$ cat config.mk
export PLATFORM = ihp-sg13g2
export DESIGN_NAME = simon_play_sched_flat
export DESIGN_NICKNAME = d
export VERILOG_FILES = /design/src/rtl/simon_play_sched_if.sv /design/src/rtl/simon_play_sched.sv /design/src/flat_wrapper.sv
export SDC_FILE = /design/constraint.sdc
export NUM_CORES = 1
export LEC_CHECK = 0
export ABC_CLOCK_PERIOD_IN_PS = 4100
export BUFFER_PORTS_ARGS = -buffer_cell sg13g2_buf_4
export CAP_MARGIN = 15
export CORE_UTILIZATION = 39
export DETAILED_ROUTE_END_ITERATION = 12
export PLACE_DENSITY = 0.54
export REMOVE_ABC_BUFFERS = 1
export SYNTH_ARGS = -nofsm -noshare
export SYNTH_HDL_FRONTEND = slang
export SYNTH_SLANG_ARGS = --single-unit
export TNS_END_PERCENT = 20
$ cat constraint.sdc
create_clock -name clk_tick -period 4.1 [get_ports clk_tick]
set_input_delay 0.205 -clock clk_tick [delete_from_list [all_inputs] [get_ports clk_tick]]
set_output_delay 0.205 -clock clk_tick [all_outputs]
set_load 0.005 [all_outputs]
$ cat src/rtl/simon_play_sched_if.sv
// Handshake and read-port bundle between the Simon game FSM (master) and the
// sequence store / playback scheduler (slave).
interface simon_play_sched_if #(
  parameter int unsigned IDXW = 4
) ();
  logic            gen_req;
  logic            play_req;
  logic [IDXW:0]   play_len;
  logic            play_abort;
  logic            busy;
  logic            gen_done;
  logic            play_done;
  logic [3:0]      led;
  logic [IDXW-1:0] rd_idx;
  logic [1:0]      rd_val;

  modport master (
    output gen_req, play_req, play_len, play_abort, rd_idx,
    input  busy, gen_done, play_done, led, rd_val
  );

  modport slave (
    input  gen_req, play_req, play_len, play_abort, rd_idx,
    output busy, gen_done, play_done, led, rd_val
  );
endinterface

$ cat src/rtl/simon_play_sched.sv
// Simon sequence store and playback scheduler: fills an N-entry colour memory
// from a free-running Galois LFSR, then plays the first len colours on the LEDs
// with an LED-on time that shrinks as the round grows.
// Build option: SIMON_SCHED_NO_REPEAT_EN makes GEN bump a colour that would
// repeat its predecessor, so no two adjacent stored colours match.
module simon_play_sched #(
  parameter int unsigned N       = 16,
  parameter int unsigned IDXW    = 4,
  parameter int unsigned BASE_ON = 6,
  parameter int unsigned MIN_ON  = 2,
  parameter int unsigned GAP     = 2
) (
  input logic               clk_tick,
  input logic               reset_n,
  simon_play_sched_if.slave bus
);

  localparam int unsigned CNTW      = 8;
  localparam int unsigned LENW      = IDXW + 1;
  localparam logic [15:0] LFSR_SEED = 16'hACE1;
  localparam logic [15:0] LFSR_MASK = 16'hB400;

  localparam logic [2:0] S_IDLE = 3'd0;
  localparam logic [2:0] S_GEN  = 3'd1;
  localparam logic [2:0] S_ON   = 3'd2;
  localparam logic [2:0] S_GAP  = 3'd3;
  localparam logic [2:0] S_DONE = 3'd4;

  logic [2:0]      state_q, state_d;
  logic [15:0]     lfsr_q, lfsr_d;
  logic [IDXW-1:0] idx_q, idx_d;
  logic [LENW-1:0] len_q, len_d;
  logic [CNTW-1:0] cnt_q, cnt_d;
  logic [CNTW-1:0] on_t_q, on_t_d;
  logic [3:0]      led_q, led_d;
  logic            busy_q, busy_d;
  logic            gen_done_q, gen_done_d;
  logic            play_done_q, play_done_d;

  logic [1:0]      mem_q [N];
  logic            mem_we;
  logic [IDXW-1:0] mem_waddr;
  logic [1:0]      mem_wdata;

  logic [LENW-1:0] play_len_c;
  logic [CNTW-1:0] on_t_c;
  logic [CNTW-1:0] on_shr_c;
  logic [CNTW-1:0] on_diff_c;
  logic [IDXW-1:0] idx_inc_c;
  logic [1:0]      gen_wdata_c;

  // Clamp the requested length and derive the saturating LED-on time.
  always_comb begin
    play_len_c = (bus.play_len > LENW'(N)) ? LENW'(N) : bus.play_len;
    on_shr_c   = CNTW'(play_len_c >> 2);
    on_diff_c  = (CNTW'(BASE_ON) > on_shr_c) ? (CNTW'(BASE_ON) - on_shr_c) : '0;
    on_t_c     = (on_diff_c < CNTW'(MIN_ON)) ? CNTW'(MIN_ON) : on_diff_c;
    idx_inc_c  = idx_q + IDXW'(1);
  end

  // Colour written during GEN: raw LFSR bits, optionally bumped to avoid a repeat.
`ifdef SIMON_SCHED_NO_REPEAT_EN
  logic [1:0] gen_prev_c;
  always_comb begin
    gen_prev_c  = mem_q[idx_q - IDXW'(1)];
    gen_wdata_c = ((idx_q != '0) && (lfsr_q[1:0] == gen_prev_c)) ?
                  (lfsr_q[1:0] + 2'd1) : lfsr_q[1:0];
  end
`else
  always_comb begin
    gen_wdata_c = lfsr_q[1:0];
  end
`endif

  // Next-state and registered-output logic.
  always_comb begin
    state_d     = state_q;
    lfsr_d      = {1'b0, lfsr_q[15:1]} ^ (lfsr_q[0] ? LFSR_MASK : 16'h0000);
    idx_d       = idx_q;
    len_d       = len_q;
    cnt_d       = cnt_q;
    on_t_d      = on_t_q;
    led_d       = led_q;
    busy_d      = busy_q;
    gen_done_d  = 1'b0;
    play_done_d = 1'b0;
    mem_we      = 1'b0;
    mem_waddr   = idx_q;
    mem_wdata   = gen_wdata_c;

    case (state_q)
      S_IDLE: begin
        if (bus.gen_req) begin
          state_d = S_GEN;
          idx_d   = '0;
          busy_d  = 1'b1;
          led_d   = 4'b0000;
        end else if (bus.play_req) begin
          len_d  = play_len_c;
          on_t_d = on_t_c;
          idx_d  = '0;
          busy_d = 1'b1;
          if (play_len_c == '0) begin
            state_d = S_DONE;
            led_d   = 4'b0000;
          end else begin
            state_d = S_ON;
            led_d   = 4'b0001 << mem_q[0];
            cnt_d   = on_t_c - CNTW'(1);
          end
        end
      end

      S_GEN: begin
        if (bus.play_abort) begin
          state_d = S_IDLE;
          busy_d  = 1'b0;
        end else begin
          mem_we = 1'b1;
          if (idx_q == IDXW'(N - 1)) begin
            state_d    = S_IDLE;
            busy_d     = 1'b0;
            gen_done_d = 1'b1;
          end else begin
            idx_d = idx_inc_c;
          end
        end
      end

      S_ON: begin
        if (bus.play_abort) begin
          state_d = S_IDLE;
          busy_d  = 1'b0;
          led_d   = 4'b0000;
        end else if (cnt_q == '0) begin
          state_d = S_GAP;
          led_d   = 4'b0000;
          cnt_d   = CNTW'(GAP - 1);
        end else begin
          cnt_d = cnt_q - CNTW'(1);
        end
      end

      S_GAP: begin
        if (bus.play_abort) begin
          state_d = S_IDLE;
          busy_d  = 1'b0;
          led_d   = 4'b0000;
        end else if (cnt_q == '0) begin
          if ((LENW'(idx_q) + LENW'(1)) == len_q) begin
            state_d = S_DONE;
          end else begin
            state_d = S_ON;
            idx_d   = idx_inc_c;
            led_d   = 4'b0001 << mem_q[idx_inc_c];
            cnt_d   = on_t_q - CNTW'(1);
          end
        end else begin
          cnt_d = cnt_q - CNTW'(1);
        end
      end

      S_DONE: begin
        state_d     = S_IDLE;
        busy_d      = 1'b0;
        led_d       = 4'b0000;
        play_done_d = 1'b1;
      end

      default: begin
        state_d = S_IDLE;
        busy_d  = 1'b0;
        led_d   = 4'b0000;
      end
    endcase
  end

  // State and output registers with asynchronous reset.
  always_ff @(posedge clk_tick or negedge reset_n) begin
    if (!reset_n) begin
      state_q     <= S_IDLE;
      lfsr_q      <= LFSR_SEED;
      idx_q       <= '0;
      len_q       <= '0;
      cnt_q       <= '0;
      on_t_q      <= '0;
      led_q       <= 4'b0000;
      busy_q      <= 1'b0;
      gen_done_q  <= 1'b0;
      play_done_q <= 1'b0;
    end else begin
      state_q     <= state_d;
      lfsr_q      <= lfsr_d;
      idx_q       <= idx_d;
      len_q       <= len_d;
      cnt_q       <= cnt_d;
      on_t_q      <= on_t_d;
      led_q       <= led_d;
      busy_q      <= busy_d;
      gen_done_q  <= gen_done_d;
      play_done_q <= play_done_d;
    end
  end

  // Colour memory: deliberately not cleared by reset.
  always_ff @(posedge clk_tick) begin
    if (mem_we) begin
      mem_q[mem_waddr] <= mem_wdata;
    end
  end

  assign bus.busy      = busy_q;
  assign bus.gen_done  = gen_done_q;
  assign bus.play_done = play_done_q;
  assign bus.led       = led_q;
  assign bus.rd_val    = mem_q[bus.rd_idx];

endmodule

$ cat src/flat_wrapper.sv
// flat-port wrapper written by rule: the top's interface ports become plain ports
module simon_play_sched_flat 
#(
  parameter int unsigned N       = 16,
  parameter int unsigned IDXW    = 4,
  parameter int unsigned BASE_ON = 6,
  parameter int unsigned MIN_ON  = 2,
  parameter int unsigned GAP     = 2
)
  (clk_tick, reset_n, bus_gen_req, bus_play_req, bus_play_len, bus_play_abort, bus_rd_idx, bus_busy, bus_gen_done, bus_play_done, bus_led, bus_rd_val);
  simon_play_sched_if #(.IDXW(IDXW)) bus_i ();
  input logic clk_tick;
  input logic reset_n;
  input wire logic [$bits(bus_i.gen_req)-1:0] bus_gen_req;
  input wire logic [$bits(bus_i.play_req)-1:0] bus_play_req;
  input wire logic [$bits(bus_i.play_len)-1:0] bus_play_len;
  input wire logic [$bits(bus_i.play_abort)-1:0] bus_play_abort;
  input wire logic [$bits(bus_i.rd_idx)-1:0] bus_rd_idx;
  output wire logic [$bits(bus_i.busy)-1:0] bus_busy;
  output wire logic [$bits(bus_i.gen_done)-1:0] bus_gen_done;
  output wire logic [$bits(bus_i.play_done)-1:0] bus_play_done;
  output wire logic [$bits(bus_i.led)-1:0] bus_led;
  output wire logic [$bits(bus_i.rd_val)-1:0] bus_rd_val;
  assign bus_i.gen_req = bus_gen_req;
  assign bus_i.play_req = bus_play_req;
  assign bus_i.play_len = bus_play_len;
  assign bus_i.play_abort = bus_play_abort;
  assign bus_i.rd_idx = bus_rd_idx;
  assign bus_busy = bus_i.busy;
  assign bus_gen_done = bus_i.gen_done;
  assign bus_play_done = bus_i.play_done;
  assign bus_led = bus_i.led;
  assign bus_rd_val = bus_i.rd_val;
  simon_play_sched #(.N(N), .IDXW(IDXW), .BASE_ON(BASE_ON), .MIN_ON(MIN_ON), .GAP(GAP)) u_core (.clk_tick(clk_tick), .reset_n(reset_n), .bus(bus_i));
endmodule
==> out/qor.log, run 1 <==
[critical_path] Startpoint Class register
[cells_and_area] count of filler cells inserted in the layout 1140
[logic_synthesis] Yosys Warn Count 1
[clock_network] root buffer selected by CTS buf_4
[die] I/O pin count 23
[global_routing] GRT Total Usage 6.06%
[sta] worst clock skew on the final layout 0.00546 ns
[route] drt pass-1 iters 4
[logic_synthesis] average instance area after synthesis 17.4 um^2
[sta] pins over their fanout limit 1
[global_routing] Overflow after GRT 0
[global_routing] vias in the first global route 3201
[die] Rows 36
[sta] worst relative slew slack 82.7%
[critical_path] maximum cell stage delay along the critical path 0.32 ns
[route] DR vias/cell 6.21
[sta] share of the clock period used by the worst path 42.2%
[clock_network] Gates resized, CTS repair 0
[place] standard cell area after detailed placement 7850 um^2
[critical_path] Critical Path RT 4.32 ns
[logic_synthesis] Gate Count Post-Synth 424
[place] Routability Congestion 0.449
[logic_synthesis] post-synth design cell area 7380 um^2
[sta] number of hold violations in the final report 0
[clock_network] # H-tree levels 4
[logic_synthesis] sequential cell area fraction in the yosys report 51.1%
[clock_network] Clock Path Buffers 2
[clock_network] clock network latency to the later pin of the worst-skew pair 0.33 ns
[cells_and_area] fraction of final layout cells sized beyond drive strength 1 8.92%
[die] area enclosed by the die boundary 29800 um^2
[clock_network] Worst-path clk slew 0.03 ns
[cells_and_area] FF+latch area 3770 um^2
[route] total length of routed Metal3 wires 5990 um
[sta] total count of max-transition violations in the final report 0
[route] final wirelength 12400 um
[critical_path] worst-path cell chain or3_2 -> nor4_2 -> nor2b_2 -> nor2_2 -> a21o_1 -> a221oi_1 -> mux2_1
[cells_and_area] layout overhead on the synthesized area 11.9%
[cells_and_area] number of antenna cells inserted 0
[clock_network] CTS sink cnt 77
[critical_path] crit path max fanout 6
[min_path] kind of path behind the tightest hold check in -> reg
[critical_path] cell with the largest stage delay on the worst path a221oi_1
[die] effective utilization at floorplan 39.5%
[cells_and_area] final cell area excluding filler cells 8260 um^2
[sta] setup repair after global routing missed its margin no
[critical_path] crit end category register
[route] WL Metal4 110 um
[logic_synthesis] most common library cells after synthesis 77 x dfrbpq_1, 69 x o21ai_1, 63 x nand2_1, 28 x nor2_1, 18 x mux2_1
[global_routing] initial antenna violation count 0
[sta] actual transition at the worst max-transition pin 0.433 ns
[pwr] Max VDD drop 1.63 mV
[critical_path] crit path kind reg -> reg
[pwr] cell leakage power 687 nW
[global_routing] wire length of the first global-routing pass 20300 um
[sta] sum of negative setup slack 0 ns
[clock_network] clock buffer count from CTS 17
[sta] fmax 578 MHz
[cells_and_area] post-layout util 44.2%
[logic_synthesis] leading register cell type out of synthesis dfrbpq_1
[logic_synthesis] Yosys top cell area share 51.1%
[die] chip width 173 um
[sta] Setup violations, final 0
[place] final HPWL from detailed placement 9380 um
[pwr] post-route total power 2.21 mW
[critical_path] Worst path top cell family by delay simple AND/OR/NAND/NOR gates
[route] number of vias in the routed layout 3060
[logic_synthesis] count of distinct cell types in the synthesized netlist 32
[run] Max-cap violations 0
[logic_synthesis] area leader, netlist dfrbpq_1
[sta] post-layout minimum cycle time 1.73 ns
[pwr] PD cells 267 nW/um^2
[route] residual antenna-violating net count after detailed routing 0
[cells_and_area] number of nets in the layout 506
[cells_and_area] Multi-input gate area 3260 um^2
[critical_path] WP buf/inv 0
[die] Tapcells 0
[route] DRC Markers 0
[critical_path] arrival time worst endpoint 1.95 ns
[clock_network] total of hold buffers inserted after clock tree synthesis 0
[clock_network] TritonCTS clock tree built
[logic_synthesis] most frequent cell after synthesis dfrbpq_1
[die] DIE HEIGHT 173 um
[clock_network] number of setup buffers added after CTS 0
[outcome] violations in the final reports fanout limit
[route] Metal2 WL 6250 um
[outcome] result of the run complete, but fails checks
[route] First DRT Iteration DRCs 146
[place] number of port buffers 22
[route] Routed wire per std cell 25.1 um
[die] CORE AREA 18700 um^2
[logic_synthesis] ranking of synthesized cells by area dfrbpq_1 51%, o21ai_1 8.5%, mux4_1 6.2%, nand2_1 6.2%, mux2_1 4.4%
[logic_synthesis] count of state elements after synthesis 77
[global_routing] pin count of the biggest net entering global routing 17
worst paths after layout:
path                                          end  slack, ns  cells after the start             start
worst max-delay path            u_core.bus.led[2]       2.37                      7   u_core.cnt_q[0]
worst min-delay path              u_core.len_q[0]       0.06                      3   bus_play_len[0]
worst max register to register  u_core.bus.led[2]       2.37                      7   u_core.cnt_q[0]
worst min register to register   u_core.lfsr_q[6]       0.19                      0  u_core.lfsr_q[7]
max in group asynchronous         u_core.cnt_q[0]       3.49                      3           reset_n
min in group asynchronous         u_core.len_q[2]       0.07                      1           reset_n
flip-flops by register name (all words and copies together), names as in the netlist:
register / flops
u_core.bus.busy: 1
u_core.mem_q: 32
u_core.bus.gen_done: 1
u_core.lfsr_q: 16
u_core.state_q: 3
u_core.on_t_q: 2
u_core.idx_q: 4
u_core.len_q: 5
u_core.bus.led: 4
u_core.bus.play_done: 1
u_core.cnt_q: 8
layout make-up:
type | instances | share of cell area, %
clock buffers | 17 | 4.74
clock inverters | 3 | 0.198
inverters | 16 | 1.05
multi-input cells | 301 | 39.5
flip-flops and latches | 77 | 45.7
tie cells | 32 | 2.81
repair buffers | 47 | 6.06
cell usage in the layout, fill, tap and decap left out, drive strengths merged:
master,n
inv,19
mux4,12
nand2,63
mux2,18
and2,9
a221oi,6
nor4,5
or2,6
tiehi,32
a21oi,9
xnor2,5
xor2,5
nor2b,12
a22oi,5
nand3,10
nor3,9
nand2b,14
or3,2
buf,64
o21ai,69
nand3b,5
dfrbpq,77
a21o,5
nand4,3
nor2,29
layer usage:
| metal | vias to the layer above | GRT usage (%) | part of all wire, % |
|---|---|---|---|
| Metal2 | 1399 | 13.9 | 51 |
| Metal1 | 1638 | - | - |
| Metal5 | - | 0 | 0 |
| Metal4 | 0 | 0 | 0.89 |
| Metal3 | 23 | 10.6 | 48 |
worst min-delay path, delay by kind of cell:
kind | cells | cell delay (ns)
buffers and inverters | 1 | 0.06
AOI/OAI and AO/OA | 1 | 0.05
and+or+nand+nor | 1 | 0.04
cells by family after synthesis:
kind of cell / count (synthesis) / share of synthesized area (%)
flops: 77 / 51.1
buf+inv: 45 / 4.67
simple gates: 167 / 19.2
mux: 30 / 10.6
xor+xnor: 10 / 1.97
other cells: 1 / 0.0983
compound gates: 94 / 12.4
power by group:
group	total, mW	internal (mW)	switching [mW]
clock network	0.496	0.296	0.199
registers	1.24	1.17	0.0786
logic	0.468	0.233	0.234
through the flow:
stage | hold slack [ns] | std cells | setup WS [ns]
after global routing | 0.0296 | 493 | 2.21
final | 0.0594 | 493 | 2.37
after CTS | 0.0460 | 493 | 2.36
after floorplan | 0.184 | 426 | 2.32
after global placement | 0.186 | 473 | 2.41
after detailed placement | 0.188 | 473 | 2.38
(Power assumes the default switching activity.)
==> run 2: changes to the inputs <==
--- a/config.mk
+++ b/config.mk
@@ -5,12 +5,13 @@
 export SDC_FILE = /design/constraint.sdc
 export NUM_CORES = 1
 export LEC_CHECK = 0
-export ABC_CLOCK_PERIOD_IN_PS = 4100
+export ABC_AREA = 1
+export ABC_CLOCK_PERIOD_IN_PS = 1400
 export BUFFER_PORTS_ARGS = -buffer_cell sg13g2_buf_4
 export CAP_MARGIN = 15
 export CORE_UTILIZATION = 39
 export DETAILED_ROUTE_END_ITERATION = 12
-export PLACE_DENSITY = 0.54
+export PLACE_DENSITY = 0.56
 export REMOVE_ABC_BUFFERS = 1
 export SYNTH_ARGS = -nofsm -noshare
 export SYNTH_HDL_FRONTEND = slang
==> constraint.sdc (replaced) <==
create_clock -name clk_tick -period 1.4 [get_ports clk_tick]
set_input_delay 0.07 -clock clk_tick [delete_from_list [all_inputs] [get_ports clk_tick]]
set_output_delay 0.07 -clock clk_tick [all_outputs]
set_load 0.005 [all_outputs]
==> out/qor.log, run 2 <==
[outcome] result of the run complete, but fails checks
[outcome] violations in the final reports fanout limit
[die] area enclosed by the die boundary 30800 um^2
[run] Max-cap violations 0
[route] drt pass-1 iters 4
[global_routing] GRT Total Usage 6.47%
[logic_synthesis] average instance area after synthesis 13.9 um^2
[logic_synthesis] area leader, netlist dfrbpq_1
[route] DR vias/cell 5.69
[critical_path] crit path kind reg -> reg
[place] final HPWL from detailed placement 10900 um
[sta] pins over their fanout limit 1
[die] effective utilization at floorplan 40.4%
[die] Rows 36
[clock_network] TritonCTS clock tree built
[clock_network] CTS sink cnt 77
[critical_path] arrival time worst endpoint 1.53 ns
[die] Tapcells 0
[place] Routability Congestion 0.468
[critical_path] Top cell by count, worst path nand2_1
[route] final wirelength 14400 um
[pwr] Max VDD drop 36.2 mV
[sta] post-layout minimum cycle time 1.35 ns
[cells_and_area] register ranked first by flip-flop count u_core.mem_q
[global_routing] vias in the first global route 3776
[critical_path] crit path max fanout 5
[global_routing] wire length of the first global-routing pass 22900 um
[clock_network] clock network latency to the later pin of the worst-skew pair 0.30 ns
[logic_synthesis] most common library cells after synthesis 152 x nand2_1, 77 x dfrbpq_1, 60 x o21ai_1, 57 x nand3_1, 54 x inv_1
[place] placed instance count 631
[clock_network] root buffer selected by CTS buf_8
[logic_synthesis] post-synth design cell area 7690 um^2
[logic_synthesis] most frequent cell after synthesis nand2_1
[cells_and_area] number of flip-flops under the largest register name 32
[logic_synthesis] count of distinct cell types in the synthesized netlist 30
[route] number of vias in the routed layout 3809
[cells_and_area] number of cells in the finished layout apart from fillers 670
[cells_and_area] registers with the highest flip-flop counts u_core.mem_q: 32 flops, u_core.lfsr_q: 16 flops, u_core.cnt_q: 8 flops
[global_routing] initial antenna violation count 0
[cells_and_area] commonest non-fill, non-tap cell in the layout nand2_1
[die] CORE AREA 19000 um^2
[sta] fmax 739 MHz
[logic_synthesis] ranking of synthesized cells by area dfrbpq_1 49%, nand2_1 14%, o21ai_1 7.1%, nand3_1 6.7%, nor2_1 4.5%
[logic_synthesis] Yosys top cell area share 49.1%
[die] chip width 175 um
[global_routing] pin count of the biggest net entering global routing 17
[route] WL Metal4 299 um
[cells_and_area] number of nets in the layout 683
[critical_path] WP buf/inv 2
[route] Routed wire per std cell 21.5 um
[clock_network] clock buffer count from CTS 17
[clock_network] # H-tree levels 4
[critical_path] maximum cell stage delay along the critical path 0.20 ns
[sta] worst clock skew on the final layout 0.00773 ns
[critical_path] cell with the largest stage delay on the worst path dfrbpq_2
[critical_path] Startpoint Class register
[die] I/O pin count 23
[critical_path] Worst path top cell family by delay simple AND/OR/NAND/NOR gates
[clock_network] Clock Path Buffers 2
[critical_path] Critical Path RT 1.58 ns
[logic_synthesis] Yosys Warn Count 1
[route] DRC Markers 0
[pwr] post-route total power 8.24 mW
[sta] Setup violations, final 0
[cells_and_area] commonest non-fill, non-tap cells in the layout 147 x nand2_1, 73 x dfrbpq_1, 60 x o21ai_1
[sta] setup repair after global routing missed its margin yes
[sta] share of the clock period used by the worst path 96.7%
[route] total length of routed Metal3 wires 6540 um
[sta] number of hold violations in the final report 0
[pwr] cell leakage power 656 nW
[cells_and_area] number of antenna cells inserted 0
[logic_synthesis] count of state elements after synthesis 77
[place] number of port buffers 22
[die] DIE HEIGHT 175 um
[route] First DRT Iteration DRCs 183
[cells_and_area] fraction of final layout cells sized beyond drive strength 1 12.8%
[sta] worst relative slew slack 90.9%
[route] Metal2 WL 7600 um
[sta] total count of max-transition violations in the final report 0
[sta] actual transition at the worst max-transition pin 0.229 ns
[logic_synthesis] Gate Count Post-Synth 552
[pwr] PD cells 878 nW/um^2
[critical_path] crit end category register
[cells_and_area] count of filler cells inserted in the layout 1109
[critical_path] worst-path cell chain nor2_2 -> nand3_1 -> nor3_2 -> nand3_1 -> buf_2 -> nor2_2 -> nand2_2 -> buf_1 -> nand2_1 -> nand2_1 -> nand2_1
[logic_synthesis] sequential cell area fraction in the yosys report 49.1%
[route] residual antenna-violating net count after detailed routing 0
[global_routing] Overflow after GRT 0
[logic_synthesis] leading register cell type out of synthesis dfrbpq_1
[cells_and_area] layout overhead on the synthesized area 22.1%
[clock_network] Worst-path clk slew 0.03 ns
[min_path] kind of path behind the tightest hold check in -> reg
-- run 2: changes by cell type after synthesis, moves of 9 or more --
cell and change:
nand2_1 +89, nand3_1 +47, mux2_1 -18, inv_1 +38, o21ai_1 -9, a21oi_1 +9, mux4_1 -12, nor2_1 +20
-- run 2: per-stage QoR --
stage               cell area (um^2)  setup WS, ns  setup TNS [ns]  hold slack (ns)  util [%]
finish                          9390        0.0467               0           0.0383      49.4
global route                    9390       -0.0482          -0.191           0.0251      49.4
CTS                             9220      0.000338               0           0.0205      48.5
detailed placement              8360      -0.00692         -0.0205            0.184      44.0
global placement                8360        0.0502               0            0.185      44.0
floorplan                       7710       -0.0329          -0.143            0.161         -
-- run 2: layout make-up --
cell class	count	area [um^2]	area share [%]
Clock buffer	17	749	7.98
Clock inverter	3	16.3	0.174
Inverter	55	305	3.25
Multi-Input combinational cell	401	3450	36.7
Sequential cell	77	3780	40.3
Tie cell	32	232	2.47
Timing Repair Buffer	85	860	9.16
-- run 2: logic make-up after synthesis --
logic type / Yosys count / share of synthesized area, %
DFF: 77 / 49.1
xor gates and xnor gates: 10 / 1.89
buffers and inverters: 73 / 6.51
AOI/OAI and AO/OA: 87 / 10.6
other: 1 / 0.0944
and+or+nand+nor: 304 / 31.8
-- run 2: repair_timing --
item	in CTS	in global routing
hold buffers	6	0
setup buffers	0	14
endpoints found under the hold margin	8	0
gates resized for setup	1	23
setup endpoints to repair	10	34
pin swaps	0	8
-- run 2: final timing paths --
kind / start / endpoint / slack [ns] / cells after the start
max reg2reg: u_core.cnt_q[1] / u_core.cnt_q[7] / 0.05 / 11
min: bus_gen_req / u_core.state_q[1] / 0.04 / 4
max: u_core.cnt_q[1] / u_core.cnt_q[7] / 0.05 / 11
min reg2reg: u_core.lfsr_q[6] / u_core.lfsr_q[5] / 0.19 / 0
min in group asynchronous: reset_n / u_core.cnt_q[1] / 0.34 / 2
max in group asynchronous: reset_n / u_core.idx_q[1] / 0.61 / 4
-- run 2: metal layers --
layer	up-vias	GRT usage (%)	share of wire, %
Metal4	0	0	2.1
Metal5	-	0	0
Metal1	2034	-	-
Metal2	1712	15.6	53
Metal3	63	10.8	45
-- run 2: worst reg2reg max path, delay by kind of cell, from the launching register on --
family                 cells  stage delay (ns)
flip-flops                 1             0.20
buffers and inverters      2             0.21
AND/OR/NAND/NOR            9             0.83
-- run 2: power breakdown --
| group | switching (mW) | internal, mW | total, mW |
|---|---|---|---|
| Clock | 0.733 | 1.71 | 2.45 |
| Sequential | 0.241 | 3.53 | 3.77 |
| Combinational | 1.17 | 0.851 | 2.02 |
| Total | 2.14 | 6.10 | 8.24 |
==> run 3: changes to the inputs <==
--- a/config.mk
+++ b/config.mk
@@ -9,9 +9,10 @@
 export ABC_CLOCK_PERIOD_IN_PS = 1400
 export BUFFER_PORTS_ARGS = -buffer_cell sg13g2_buf_4
 export CAP_MARGIN = 15
-export CORE_UTILIZATION = 39
+export CORE_UTILIZATION = 55
+export CTS_BUF_LIST = sg13g2_buf_16
 export DETAILED_ROUTE_END_ITERATION = 12
-export PLACE_DENSITY = 0.56
+export PLACE_DENSITY = 0.76
 export REMOVE_ABC_BUFFERS = 1
 export SYNTH_ARGS = -nofsm -noshare
 export SYNTH_HDL_FRONTEND = slang
==> constraint.sdc (replaced) <==
create_clock -name clk_tick -period 1.4 [get_ports clk_tick]
set_input_delay 0.07 -clock clk_tick [delete_from_list [all_inputs] [get_ports clk_tick]]
set_output_delay 0.07 -clock clk_tick [all_outputs]
set_load 0.01 [all_outputs]
==> out/qor.log, run 3 (synthesis results as in run 2) <==
[route] final wirelength 13900 um
[critical_path] Worst Reg2Reg Path Length in Cells 11
[critical_path] reg-to-reg slack, setup 0.09 ns
[sta] share of the clock period used by the worst path 93.7%
[critical_path] capture instance of the worst register-to-register path u_core.idx_q[1]
[min_path] start point of the worst min-delay path bus_play_len[0]
[clock_network] Worst-path clk slew 0.02 ns
[run] Max-cap violations 0
[critical_path] Startpoint Class register
[die] area enclosed by the die boundary 23500 um^2
[place] placed instance count 631
[sta] fmax 762 MHz
[clock_network] Clock Path Buffers 2
[clock_network] CTS sink cnt 77
[min_path] WHS Path Cells 3
[outcome] violations in the final reports fanout limit
[pwr] Max VDD drop 9.21 mV
[cells_and_area] number of antenna cells inserted 0
[pwr] sw power 2.13 mW
[cells_and_area] number of cells in the finished layout apart from fillers 660
[sta] worst relative slew slack 91.3%
[pwr] part of the power in registers 45.8%
[route] number of vias in the routed layout 3838
[pwr] cell leakage power 309 nW
[global_routing] vias in the first global route 3690
[global_routing] Overflow after GRT 0
[critical_path] crit end category register
[pwr] post-route total power 8.25 mW
[cells_and_area] register ranked first by flip-flop count u_core.mem_q
[die] I/O pin count 23
[die] DIE HEIGHT 153 um
[critical_path] crit path kind reg -> reg
[place] number of port buffers 22
[critical_path] arrival time worst endpoint 1.40 ns
[pwr] Comb power frac 24.3%
[clock_network] clock buffer count from CTS 17
[sta] actual transition at the worst max-transition pin 0.218 ns
[sta] post-layout minimum cycle time 1.31 ns
[place] Routability Congestion 0.488
[cells_and_area] commonest non-fill, non-tap cells in the layout 149 x nand2_1, 74 x dfrbpq_1, 60 x o21ai_1
[pwr] internal power component 6.11 mW
[global_routing] GRT Total Usage 8.20%
[cells_and_area] fraction of final layout cells sized beyond drive strength 1 12.0%
[die] chip width 153 um
[sta] worst clock skew on the final layout 0.00443 ns
[route] DRC Markers 0
[critical_path] startpoint of the most critical register-to-register path u_core.idx_q[1]
[cells_and_area] commonest non-fill, non-tap cell in the layout nand2_1
[clock_network] root buffer selected by CTS buf_16
[cells_and_area] post-layout util 69.7%
[min_path] Worst Hold Endpoint u_core.len_q[0]
[sta] total count of max-transition violations in the final report 0
[die] CORE AREA 13300 um^2
[route] DR vias/cell 5.82
[clock_network] TritonCTS clock tree built
[route] First DRT Iteration DRCs 236
[die] Tapcells 0
[place] final HPWL from detailed placement 10400 um
[global_routing] pin count of the biggest net entering global routing 17
[sta] pins over their fanout limit 1
[cells_and_area] layout overhead on the synthesized area 20.9%
[clock_network] # H-tree levels 4
[route] drt pass-1 iters 4
[pwr] Clock Power Share 29.9%
[pwr] sw frac 25.9%
[die] Rows 30
[route] residual antenna-violating net count after detailed routing 0
[min_path] kind of path behind the tightest hold check in -> reg
[die] effective utilization at floorplan 57.6%
[clock_network] clock network latency to the later pin of the worst-skew pair 0.21 ns
[clock_network] total of hold buffers inserted after clock tree synthesis 0
[outcome] result of the run complete, but fails checks
[sta] Setup violations, final 0
[critical_path] crit path max fanout 8
[cells_and_area] registers with the highest flip-flop counts u_core.mem_q: 32 flops, u_core.lfsr_q: 16 flops, u_core.cnt_q: 8 flops
[global_routing] initial antenna violation count 0
[cells_and_area] number of nets in the layout 673
[route] Routed wire per std cell 21.0 um
[pwr] PD cells 888 nW/um^2
[cells_and_area] number of flip-flops under the largest register name 32
[sta] setup repair after global routing missed its margin yes
[sta] number of hold violations in the final report 0
[global_routing] wire length of the first global-routing pass 22300 um
[critical_path] Critical Path RT 1.49 ns
-- run 3: changes by cell type in the layout (fill, tap and decap cells not counted), moves of 2 or more --
cell,change
inv_2,-2
a21oi_2,-2
nand2_2,-2
a21oi_1,+2
buf_1,-2
nor2_2,+3
buf_2,-7
dlygate4sd3_1,-6
inv_1,+2
nor2_1,-3
buf_4,+5
nand2_1,+2
-- run 3: what timing repair did --
action	in CTS	in global routing
gates resized for setup	3	13
pin swaps	1	11
setup buffers	1	8
endpoints found under the setup margin	11	43
-- run 3: metrics by stage --
step | area [um^2] | setup WS, ns | hold slack [ns] | TNS (ns)
global route | 9290 | -0.0706 | 0.0361 | -0.631
floorplan | 7710 | -0.0329 | 0.161 | -0.143
finish | 9290 | 0.0881 | 0.0368 | 0
CTS | 9170 | 0.0117 | 0.0318 | 0
global placement | 8360 | 0.0706 | 0.184 | 0
detailed placement | 8360 | -0.0701 | 0.186 | -0.459
-- run 3: power by group through the flow --
stage	combinational [mW]	clock [mW]	sequential (mW)
5_1_grt	2.24	2.58	3.82
3_3_place_gp	1.84	0	3.77
3_5_place_dp	1.88	0	3.79
6_report	2.00	2.47	3.78
4_1_cts	1.91	2.50	3.77
2_1_floorplan	1.28	0	3.74
-- run 3: layer usage --
metal	wire length, um	track usage [%]	up-vias
Metal5	0	0	-
Metal4	802	0.194	0
Metal3	6140	13.1	142
Metal2	6950	20.4	1679
Metal1	-	-	2017
-- run 3: worst max-delay path, stage by stage (launching register included) --
cell,delay (ns)
dfrbpq_2,0.23
nand3_1,0.16
nand2_1,0.09
nand2_1,0.08
nand2_1,0.06
nor2b_1,0.13
inv_1,0.06
nor2b_2,0.10
nand2_2,0.12
nand2_2,0.07
nand2_1,0.06
nand2_1,0.04
-- run 3: how the worst max path moves through the flow --
stage	end	depth (start not counted)	start	slack, ns
after global routing	u_core.idx_q[0]	11	u_core.idx_q[2]	-0.07
after floorplan	u_core.cnt_q[5]	9	u_core.cnt_q[0]	-0.03
after detailed placement	u_core.cnt_q[6]	9	u_core.idx_q[0]	-0.07
after CTS	u_core.cnt_q[5]	11	u_core.idx_q[2]	0.01
after global placement	u_core.mem_q[5][0]	8	u_core.state_q[2]	0.07
final	u_core.idx_q[1]	11	u_core.idx_q[1]	0.09
-- run 3: cell type report --
type,instances,area (um^2)
tie cells,32,232
clock inverters,3,16.3
repair buffers,75,757
flip-flops and latches,77,3780
multi-input cells,401,3440
fillers,658,4040
inverters,55,301
clock buffers,17,771
